$ cat src/rtl/des_sbox_sequencer.sv
// des_sbox_sequencer: runs the eight DES S-box lookups of one f-function round
// through a single shared S-box port and packs the results into a 32-bit word.
//
// Ports:
//   clk, rst_n            clock (rising edge), asynchronous active-low reset
//   in_valid / in_ready   48-bit input handshake (post key-XOR word)
//   in_data[47:0]         DES bit n lives at index 48-n; chunk k (S_k) = in_data[53-6k -: 6]
//   sbox_req              a lookup is issued this cycle
//   sbox_sel[2:0]         S-box index minus one (0 = S1 .. 7 = S8)
//   sbox_in[5:0]          6-bit chunk for the selected S-box (bit 5 = DES bit 1)
//   sbox_out[3:0]         result returned by the shared S-box
//   out_valid / out_ready 32-bit result handshake
//   out_data[31:0]        S_k result at out_data[35-4k -: 4] (S1 in the top nibble)
//   busy                  a transaction is in progress
//
// PIPE_LOOKUP = 0: sbox_out is sampled in the cycle the lookup is issued.
// PIPE_LOOKUP = 1: sbox_out is sampled one cycle later; a DRAIN cycle collects S8.
module des_sbox_sequencer #(
    parameter int unsigned PIPE_LOOKUP = 0
) (
    input  logic        clk,
    input  logic        rst_n,
    input  logic        in_valid,
    output logic        in_ready,
    input  logic [47:0] in_data,
    output logic        sbox_req,
    output logic [2:0]  sbox_sel,
    output logic [5:0]  sbox_in,
    input  logic [3:0]  sbox_out,
    output logic        out_valid,
    input  logic        out_ready,
    output logic [31:0] out_data,
    output logic        busy
);

    localparam int unsigned IN_W   = 48;
    localparam int unsigned OUT_W  = 32;
    localparam int unsigned IDX_W  = 3;
    localparam int unsigned CHK_W  = 6;
    localparam int unsigned NIB_W  = 4;
    localparam int unsigned NLOOK  = 8;
    localparam bit          PIPE   = (PIPE_LOOKUP != 0);
    localparam logic [IDX_W-1:0] LAST_IDX = IDX_W'(NLOOK - 1);

    typedef enum logic [1:0] {
        IDLE  = 2'd0,
        ISSUE = 2'd1,
        DRAIN = 2'd2,
        DONE  = 2'd3
    } state_t;

    state_t             state_q, state_d;
    logic [IDX_W-1:0]   idx_q, idx_d, idx_nxt;
    logic [IN_W-1:0]    data_q, data_d;
    logic [OUT_W-1:0]   res_d;
    logic [IDX_W-1:0]   sel_d;
    logic [CHK_W-1:0]   sin_d;
    logic               cap_en;
    logic [IDX_W-1:0]   cap_idx;
    logic [CHK_W-1:0]   chunks [NLOOK];

    // Next-state, lookup issue and result capture
    always_comb begin
        state_d = state_q;
        idx_d   = idx_q;
        data_d  = data_q;
        res_d   = out_data;
        sel_d   = sbox_sel;
        sin_d   = sbox_in;
        cap_en  = 1'b0;
        cap_idx = idx_q;
        idx_nxt = IDX_W'(idx_q + IDX_W'(1));

        for (int k = 0; k < NLOOK; k++) begin
            chunks[k] = data_q[IN_W-1-CHK_W*k -: CHK_W];
        end

        case (state_q)
            IDLE: begin
                if (in_valid && in_ready) begin
                    data_d  = in_data;
                    idx_d   = '0;
                    sel_d   = '0;
                    sin_d   = in_data[IN_W-1 -: CHK_W];
                    state_d = ISSUE;
                end
            end
            ISSUE: begin
                // With a pipelined S-box the result trails the request by one cycle,
                // so the first ISSUE cycle has nothing to capture yet.
                cap_en  = !PIPE || (idx_q != '0);
                cap_idx = PIPE ? IDX_W'(idx_q - IDX_W'(1)) : idx_q;
                if (idx_q == LAST_IDX) begin
                    state_d = PIPE ? DRAIN : DONE;
                end else begin
                    idx_d = idx_nxt;
                    sel_d = idx_nxt;
                    sin_d = chunks[idx_nxt];
                end
            end
            DRAIN: begin
                cap_en  = 1'b1;
                cap_idx = LAST_IDX;
                state_d = DONE;
            end
            DONE: begin
                if (out_ready) begin
                    state_d = IDLE;
                end
            end
            default: state_d = IDLE;
        endcase

        if (cap_en) begin
            for (int k = 0; k < NLOOK; k++) begin
                if (IDX_W'(k) == cap_idx) begin
                    res_d[OUT_W-1-NIB_W*k -: NIB_W] = sbox_out;
                end
            end
        end
    end

    // State and registered outputs
    always_ff @(posedge clk or negedge rst_n) begin
        if (!rst_n) begin
            state_q   <= IDLE;
            idx_q     <= '0;
            data_q    <= '0;
            out_data  <= '0;
            sbox_sel  <= '0;
            sbox_in   <= '0;
            sbox_req  <= 1'b0;
            in_ready  <= 1'b1;
            out_valid <= 1'b0;
            busy      <= 1'b0;
        end else begin
            state_q   <= state_d;
            idx_q     <= idx_d;
            data_q    <= data_d;
            out_data  <= res_d;
            sbox_sel  <= sel_d;
            sbox_in   <= sin_d;
            sbox_req  <= (state_d == ISSUE);
            in_ready  <= (state_d == IDLE);
            out_valid <= (state_d == DONE);
            busy      <= (state_d != IDLE);
        end
    end

endmodule

$ cat config.mk
export PLATFORM = ihp-sg13g2
export DESIGN_NAME = des_sbox_sequencer
export DESIGN_NICKNAME = d
export VERILOG_FILES = /design/src/rtl/des_sbox_sequencer.sv
export SDC_FILE = /design/constraint.sdc
export NUM_CORES = 1
export LEC_CHECK = 0
export BUFFER_PORTS_ARGS = -buffer_cell sg13g2_buf_2
export CAP_MARGIN = 20
export CORE_UTILIZATION = 58
export CTS_CLUSTER_DIAMETER = 150
export DETAILED_ROUTE_END_ITERATION = 10
export GPL_ROUTABILITY_DRIVEN = 0
export PLACE_DENSITY = 0.87
export SLEW_MARGIN = 20
export SYNTH_ARGS = -nofsm -noshare
export SYNTH_HDL_FRONTEND = slang
export SYNTH_SLANG_ARGS = --single-unit
$ cat constraint.sdc
create_clock -name clk -period 2.4 [get_ports clk]
set_clock_uncertainty 0.1 [all_clocks]
set_input_delay 0.48 -clock clk [delete_from_list [all_inputs] [get_ports clk]]
set_output_delay 0.48 -clock clk [all_outputs]
set_load 0.05 [all_outputs]
==> results of run 1 <==
per-stage QoR:
| step | setup slack [ps] | total power [W] | cell area, sq um | hold slack (ps) | instances |
|---|---|---|---|---|---|
| 2_1_floorplan | 1130 | 0.00513 | 7300 | 198 | 267 |
| 3_3_place_gp | 764 | 0.00561 | 8240 | 199 | 387 |
| 3_5_place_dp | 715 | 0.00569 | 8240 | 208 | 387 |
| 4_1_cts | 801 | 0.00656 | 8650 | 217 | 407 |
| 5_1_grt | 749 | 0.00682 | 8650 | 187 | 407 |
| 6_report | 819 | 0.00652 | 8650 | 213 | 407 |
state kept, by name (all words and copies together) (netlist names):
name / cells
chunks: 48
out_data: 32
sbox_in: 6
idx_q: 3
in_ready: 1
out_valid: 1
sbox_req: 1
state_q: 1
layout make-up:
class,instances,share of cell area
flip-flops and latches,93,0.527
multi-input cells,150,0.286
clock buffers,17,0.0453
clock inverters,3,0.00189
inverters,10,0.00630
repair buffers,134,0.134
cell usage after synthesis:
cell      count  share of area
buf_1         1        0.00099
and3_1        1         0.0017
buf_2         3         0.0037
inv_1        10         0.0075
nand4_1       2         0.0030
o21ai_1       6         0.0075
dfrbpq_1     93           0.62
nor2b_2       2         0.0035
nor2_1        4         0.0040
nor2b_1       3         0.0037
a21oi_1       8         0.0099
nor4_2        4          0.012
buf_8         5          0.016
xnor2_1       1         0.0020
nand2b_2      1         0.0020
a21o_1        2         0.0035
mux2_1       80           0.20
buf_4         5         0.0099
mux4_1        9          0.047
nor3_2        1         0.0022
nand2_1       2         0.0020
nand2_2       1         0.0015
a22oi_1      15          0.022
nand3_1       2         0.0025
nor2_2        1         0.0015
mux2_2        1         0.0027
and2_1        4         0.0050
kinds of logic (layout without fill, tap and decap cells):
| group | count (synthesis) | in the layout | synth area share |
|---|---|---|---|
| AOI/OAI and AO/OA | 31 | 31 | 0.0431 |
| xor gates and xnor gates | 1 | 1 | 0.00199 |
| buffers and inverters | 24 | 164 | 0.0383 |
| DFF | 93 | 93 | 0.624 |
| muxes | 90 | 90 | 0.248 |
| and+or+nand+nor | 28 | 28 | 0.0445 |
path summary, 6_finish.rpt:
kind	from	endpoint	slack (ps)
max reg2reg	idx_q[1]	sbox_in[2]	860
max in group asynchronous	rst_n	out_data[0]	1280
max	idx_q[2]	sbox_sel[2]	820
min in group asynchronous	rst_n	chunks[8]	260
min	sbox_in[3]	sbox_in[3]	210
min reg2reg	sbox_in[3]	sbox_in[3]	210
metal layers:
layer,global-route usage,vias up
Metal5,0,-
Metal4,0.00106,0
Metal3,0.138,33
Metal2,0.204,1139
Metal1,-,1345
power breakdown:
group          switching [W]  internal, W
clock               0.000357     0.000506
combinational        0.00127     0.000964
sequential          0.000289      0.00313
total                0.00191      0.00460
cell usage in the layout (no fill, tap or decap), drive strengths merged:
| cell | instances |
|---|---|
| buf | 151 |
| o21ai | 6 |
| nor2b | 5 |
| xnor2 | 1 |
| a21oi | 8 |
| nand4 | 2 |
| nor3 | 1 |
| mux2 | 81 |
| and2 | 4 |
| nor2 | 5 |
| nand2b | 1 |
| a22oi | 15 |
| dfrbpq | 93 |
| nand3 | 2 |
| nand2 | 3 |
| and3 | 1 |
| mux4 | 9 |
| a21o | 2 |
| nor4 | 4 |
| inv | 13 |
worst register-to-register path, stage by stage (launching register included):
cell	delay, ps
dfrbpq_1	300
buf_1	250
buf_1	290
mux4_1	310
a22oi_1	100
a22oi_1	70
==> run_results.csv, run 1 <==
group,metric,value,unit
floorplan,die-area,0.0217,sq mm
timing,maxSlewHeadroom,0.835,
critical_path,rr_worst_depth,5,
cts,clk_path_buf_depth,2,
cts,cts_sinks,93,
synth,syn-instance-count,267,
timing,tns,0,ps
detailed_routing,top_layer,"Metal4",
timing,tightest_slew,413,ps
synth,yosysSeqAreaShare,0.624,
detailed_routing,drc,0,
critical_path,crit_cells,2,
synth,synth_nets,323,
floorplan,die_w,147,microns
cts,clkTransAtPathRegs,40,ps
floorplan,start_util,0.596,
finish,drive_gt1_frac,0.319,
grt,grt_pass1_wl,20000,microns
detailed_routing,wl_metal4,248,microns
pwr,leakage,291,nW
critical_path,critPathRequiredTime,1820,ps
critical_path,arrival,1000,ps
critical_path,cp-start-kind,"register",
timing,slew_viol_final,0,
detailed_routing,wl_per_cell,31.5,microns
timing,setup_violations,0,
finish,nNetsFinal,462,
critical_path,path_delay_family,"buffers and inverters",
detailed_routing,firstDrtPassIters,4,
pwr,peakVddDrop,10.2,mV
cts,cts_tree,"built",
floorplan,die_h,147,microns
cts,cts_buffers,17,
floorplan,pin_count,101,
detailed_routing,metal2Wirelength,6580,microns
finish,diodes,0,
run,maxCapViolCount,0,
worst_hold_path,whs_path_depth,2,
cts,cts.hold.buffers_added,0,
grt,grtUsageTotal,0.0840,
synth,ys_types,27,
cts,clkLatencyLatePin,340,ps
timing,finalCriticalPeriod,1580,ps
run_status,failed_checks,"max-fanout violations",
timing,rsz0062_at_grt,"false",
detailed_routing,num_vias,2517,
cts,cts_setup_buffers,0,
critical_path,worstPathCellList,"buf_1, buf_2",
cts,cts-resized-gates,0,
grt,gr-total-overflow,0,
cts,ctsHtreeMaxLevel,4,
finish,multi_input_area,0.00247,sq mm
floorplan,n_tap_cell,0,
pwr,powerDensity,754,mW/mm^2
critical_path,cpPeakStageDelay,250,ps
grt,antenna_found_initial,0,
finish,register_area,0.00456,sq mm
synth,synth_seq_cells,93,
grt,grt_max_degree,17,
cts,cts-root-buf,"buf_4",
synth,syn_area,0.00730,sq mm
critical_path,critical_path_buf_inv_count,2,
timing,drv_fanout,1,
place,hpwl,10400,microns
finish,n_fill_cell,528,
timing,period_share,0.659,
critical_path,path_max_fanout,7,
timing,max_freq,0.633,GHz
critical_path,worst_setup_path_end_kind,"primary output",
critical_path,critPathSlowestCell,"dfrbpq_1",
grt,grt_pass1_vias,2821,
synth,ys_warn_count,1,
detailed_routing,postRouteAntennaNets,0,
detailed_routing,via_per_inst,6.18,
run_status,status,"complete, but fails checks",
detailed_routing,drt-total-wl,12800,microns
detailed_routing,drt_iter0_drc,75,
finish,synthToLayoutAreaGrowth,18.4,%
synth,syn_avg_cell_area,27.4,sq um
place,port_buffers,100,
critical_path,worstSetupPathType,"reg -> out",
worst_hold_path,worst_hold_path_type,"reg -> reg",
detailed_routing,metal3WireLength,6000,microns
timing,finalHoldViolCount,0,
finish,utilization,0.705,
floorplan,rows,29,
floorplan,core,0.0123,sq mm
Power figures use the tool's default switching activity.
==> run 2: changes to the inputs <==
- ABC_AREA: unset -> 1
- CORE_UTILIZATION: 58 -> 54
- PLACE_DENSITY: 0.87 -> 0.82
- clock period: 2.4 -> 1.5 ns (I/O delays scaled with it)
==> run 2 against run 1 <==
The run still ends with max-fanout violations unresolved; clock power grew 62%; worst hold slack lost 160 ps; count of clock-buffer cells in the layout is the same; first-iteration DRC count grew to 2.9 times the previous value; synthesized cell count grew 54%; global-route usage grew 0.25 points; core utilization shrank 3.1 points; flip-flop and latch count is the same; sequential power grew 62%; critical path depth grew 1; routed wire length grew 13%; critical path type unchanged; critical endpoint is now sbox_sel[0]; highest routed layer unchanged.
==> run_results.csv, run 2 <==
group,metric,value,unit
run_status,status,"complete, but fails checks",
run_status,failed_checks,"max-fanout violations",
finish,drive_gt1_frac,0.252,
critical_path,critPathSlowestCell,"dfrbpq_2",
worst_hold_path,min_to,"chunks[23]",
timing,finalCriticalPeriod,1420,ps
floorplan,rows,30,
place,dp_cells,535,
timing,tns,0,ps
pwr,powerDensity,1180,mW/mm^2
synth,syn_avg_cell_area,18.4,sq um
cts,clkTransAtPathRegs,40,ps
detailed_routing,wl_per_cell,26.2,microns
synth,ys_types,17,
critical_path,r2r_start,"idx_q[1]",
pwr,p_switching,0.00345,W
synth,ys_warn_count,1,
finish,diodes,0,
detailed_routing,drc,0,
timing,period_share,0.946,
pwr,finalPower,0.0106,W
floorplan,n_tap_cell,0,
floorplan,die-area,0.0236,sq mm
timing,maxSlewHeadroom,0.862,
floorplan,pin_count,101,
pwr,swShare,0.325,
synth,synth_top_area_cell,"dfrbpq_1",
floorplan,die_w,153,microns
worst_hold_path,min-delay-start,"in_data[23]",
grt,antenna_found_initial,0,
floorplan,core,0.0134,sq mm
grt,grt_pass1_wl,23000,microns
cts,clkLatencyLatePin,340,ps
synth,synthMostInstantiatedCell,"dfrbpq_1",
finish,register_area,0.00456,sq mm
finish,utilization,0.674,
synth,synth_nets,467,
synth,yosysSeqAreaShare,0.601,
timing,max_freq,0.705,GHz
synth,yosysTopAreaCellShare,0.601,
pwr,seqPwrFrac,0.522,
grt,gr-total-overflow,0,
floorplan,start_util,0.566,
finish,nNetsFinal,610,
synth,synth_seq_cells,93,
critical_path,critical_path_buf_inv_count,3,
detailed_routing,drt_iter0_drc,218,
grt,grtUsageTotal,0.0865,
timing,setup_violations,0,
cts,cts_sinks,93,
detailed_routing,via_per_inst,5.84,
finish,synthToLayoutAreaGrowth,19.1,%
grt,grt_max_degree,17,
timing,drv_fanout,1,
critical_path,r2r_end,"sbox_in[3]",
timing,tightest_slew,346,ps
detailed_routing,postRouteAntennaNets,0,
cts,cts_setup_buffers,0,
synth,synthFlopType,"dfrbpq_1",
synth,syn_area,0.00758,sq mm
detailed_routing,drt-total-wl,14500,microns
pwr,p_int,0.00717,W
place,hpwl,11700,microns
critical_path,path_max_fanout,8,
cts,cts_tree,"built",
synth,synthTopCellsByCount,"93 x dfrbpq_1, 74 x nand2_1, 60 x nor2_1",
detailed_routing,firstDrtPassIters,4,
finish,fin_area,0.00903,sq mm
critical_path,cpMostUsedCell,"buf_1",
cts,cts_buffers,17,
finish,multi_input_area,0.00269,sq mm
critical_path,cpPeakStageDelay,240,ps
critical_path,worstPathCellList,"buf_1, buf_1, buf_4",
worst_hold_path,worst_hold_path_type,"in -> reg",
critical_path,rr_worst_depth,8,
critical_path,path_delay_family,"buffers and inverters",
floorplan,die_h,153,microns
cts,clk_path_buf_depth,2,
worst_hold_path,whs_path_depth,2,
place,placed_area,0.00861,sq mm
finish,n_fill_cell,655,
run,maxCapViolCount,0,
critical_path,arrival,1020,ps
timing,finalHoldViolCount,0,
place,port_buffers,100,
finish,largest_reg_flops,48,
finish,layout_common_cells,"101 x buf_2, 92 x dfrbpq_1, 74 x nand2_1",
synth,synth.area.top_cells,"dfrbpq_1 60%, mux2_1 10%, nand2_1 7.1%",
cts,ctsHtreeMaxLevel,4,
pwr,peakVddDrop,22.3,mV
timing,slew_viol_final,0,
pwr,combPwrFrac,0.346,
critical_path,setup.reg_to_reg.worst_slack,140,ps
critical_path,cp-start-kind,"register",
grt,grt_pass1_vias,3431,
critical_path,worst_setup_path_end_kind,"primary output",
detailed_routing,num_vias,3240,
pwr,power_frac_clock,0.132,
pwr,leakage,330,nW
cts,cts-root-buf,"buf_4",
finish,final_common_cell,"buf_2",
finish,layout.cells.non_filler,555,
critical_path,critPathRequiredTime,1100,ps
synth,syn-instance-count,411,
critical_path,worstSetupPathType,"reg -> out",
run 2: cell count changes in the layout (fill, tap and decap cells not counted), sizes merged, moves of 4 or more:
cell   previous run  this run
and2              4         0
buf             151       158
nand3             2        34
nand2             3        83
nor2              5        65
mux2             81        42
inv              13        26
o21ai             6        30
nor4              4         0
mux4              9         0
a21oi             8        20
a22oi            15         0
run 2: area by class of cell:
cell class / count / share of cell area
clock inverter: 3 / 0.00181
timing repair buffer: 141 / 0.137
clock buffer: 17 / 0.0434
sequential: 93 / 0.505
inverter: 23 / 0.0157
multi-input combinational: 278 / 0.297
run 2: stage by stage:
step | hold WS [ps] | setup WS, ps
after CTS | 32.4 | 48.3
after global routing | 19.1 | -2.45
after floorplan | 168 | 293
final | 49.7 | 81.4
after global placement | 176 | 132
after detailed placement | 180 | 83.2
run 2: cell families (layout without fill, tap and decap cells):
group	after synthesis	after routing	synth area share
DFF	93	93	0.601
buffers and inverters	40	184	0.0448
AOI/OAI and AO/OA	50	50	0.0598
and+or+nand+nor	186	186	0.194
muxes	42	42	0.101
run 2: routing by layer:
metal,up-vias,GRT usage,routed length [microns]
Metal1,1717,-,-
Metal2,1460,0.221,7640
Metal3,63,0.135,6600
Metal4,0,0,311
Metal5,-,0,0
run 2: power groups by stage:
stage	logic (W)	clock network, W	registers, W
3_5_place_dp	0.00368	0	0.00557
4_1_cts	0.00369	0.00142	0.00555
2_1_floorplan	0.00185	0	0.00630
5_1_grt	0.00402	0.00152	0.00565
3_3_place_gp	0.00357	0	0.00555
6_report	0.00368	0.00140	0.00554
run 2: repair_timing:
| item | CTS | global route |
|---|---|---|
| cloned | 0 | 0 |
| pin swaps | 0 | 0 |
| setup endpoints to repair | 1 | 1 |
| hold buffers | 0 | 0 |
| resized for setup | 1 | 1 |
| endpoints found under the hold margin | 0 | 0 |
run 2: worst max-delay path by stage:
stage / slack [ps] / from / end / depth (start not counted)
finish: 80 / idx_q[0] / sbox_sel[0] / 3
global route: -2 / idx_q[0] / sbox_sel[0] / 3
CTS: 50 / idx_q[0] / sbox_sel[0] / 3
detailed placement: 80 / in_valid / chunks[6] / 7
global placement: 130 / in_valid / chunks[18] / 7
floorplan: 290 / idx_q[2] / out_data[0] / 7
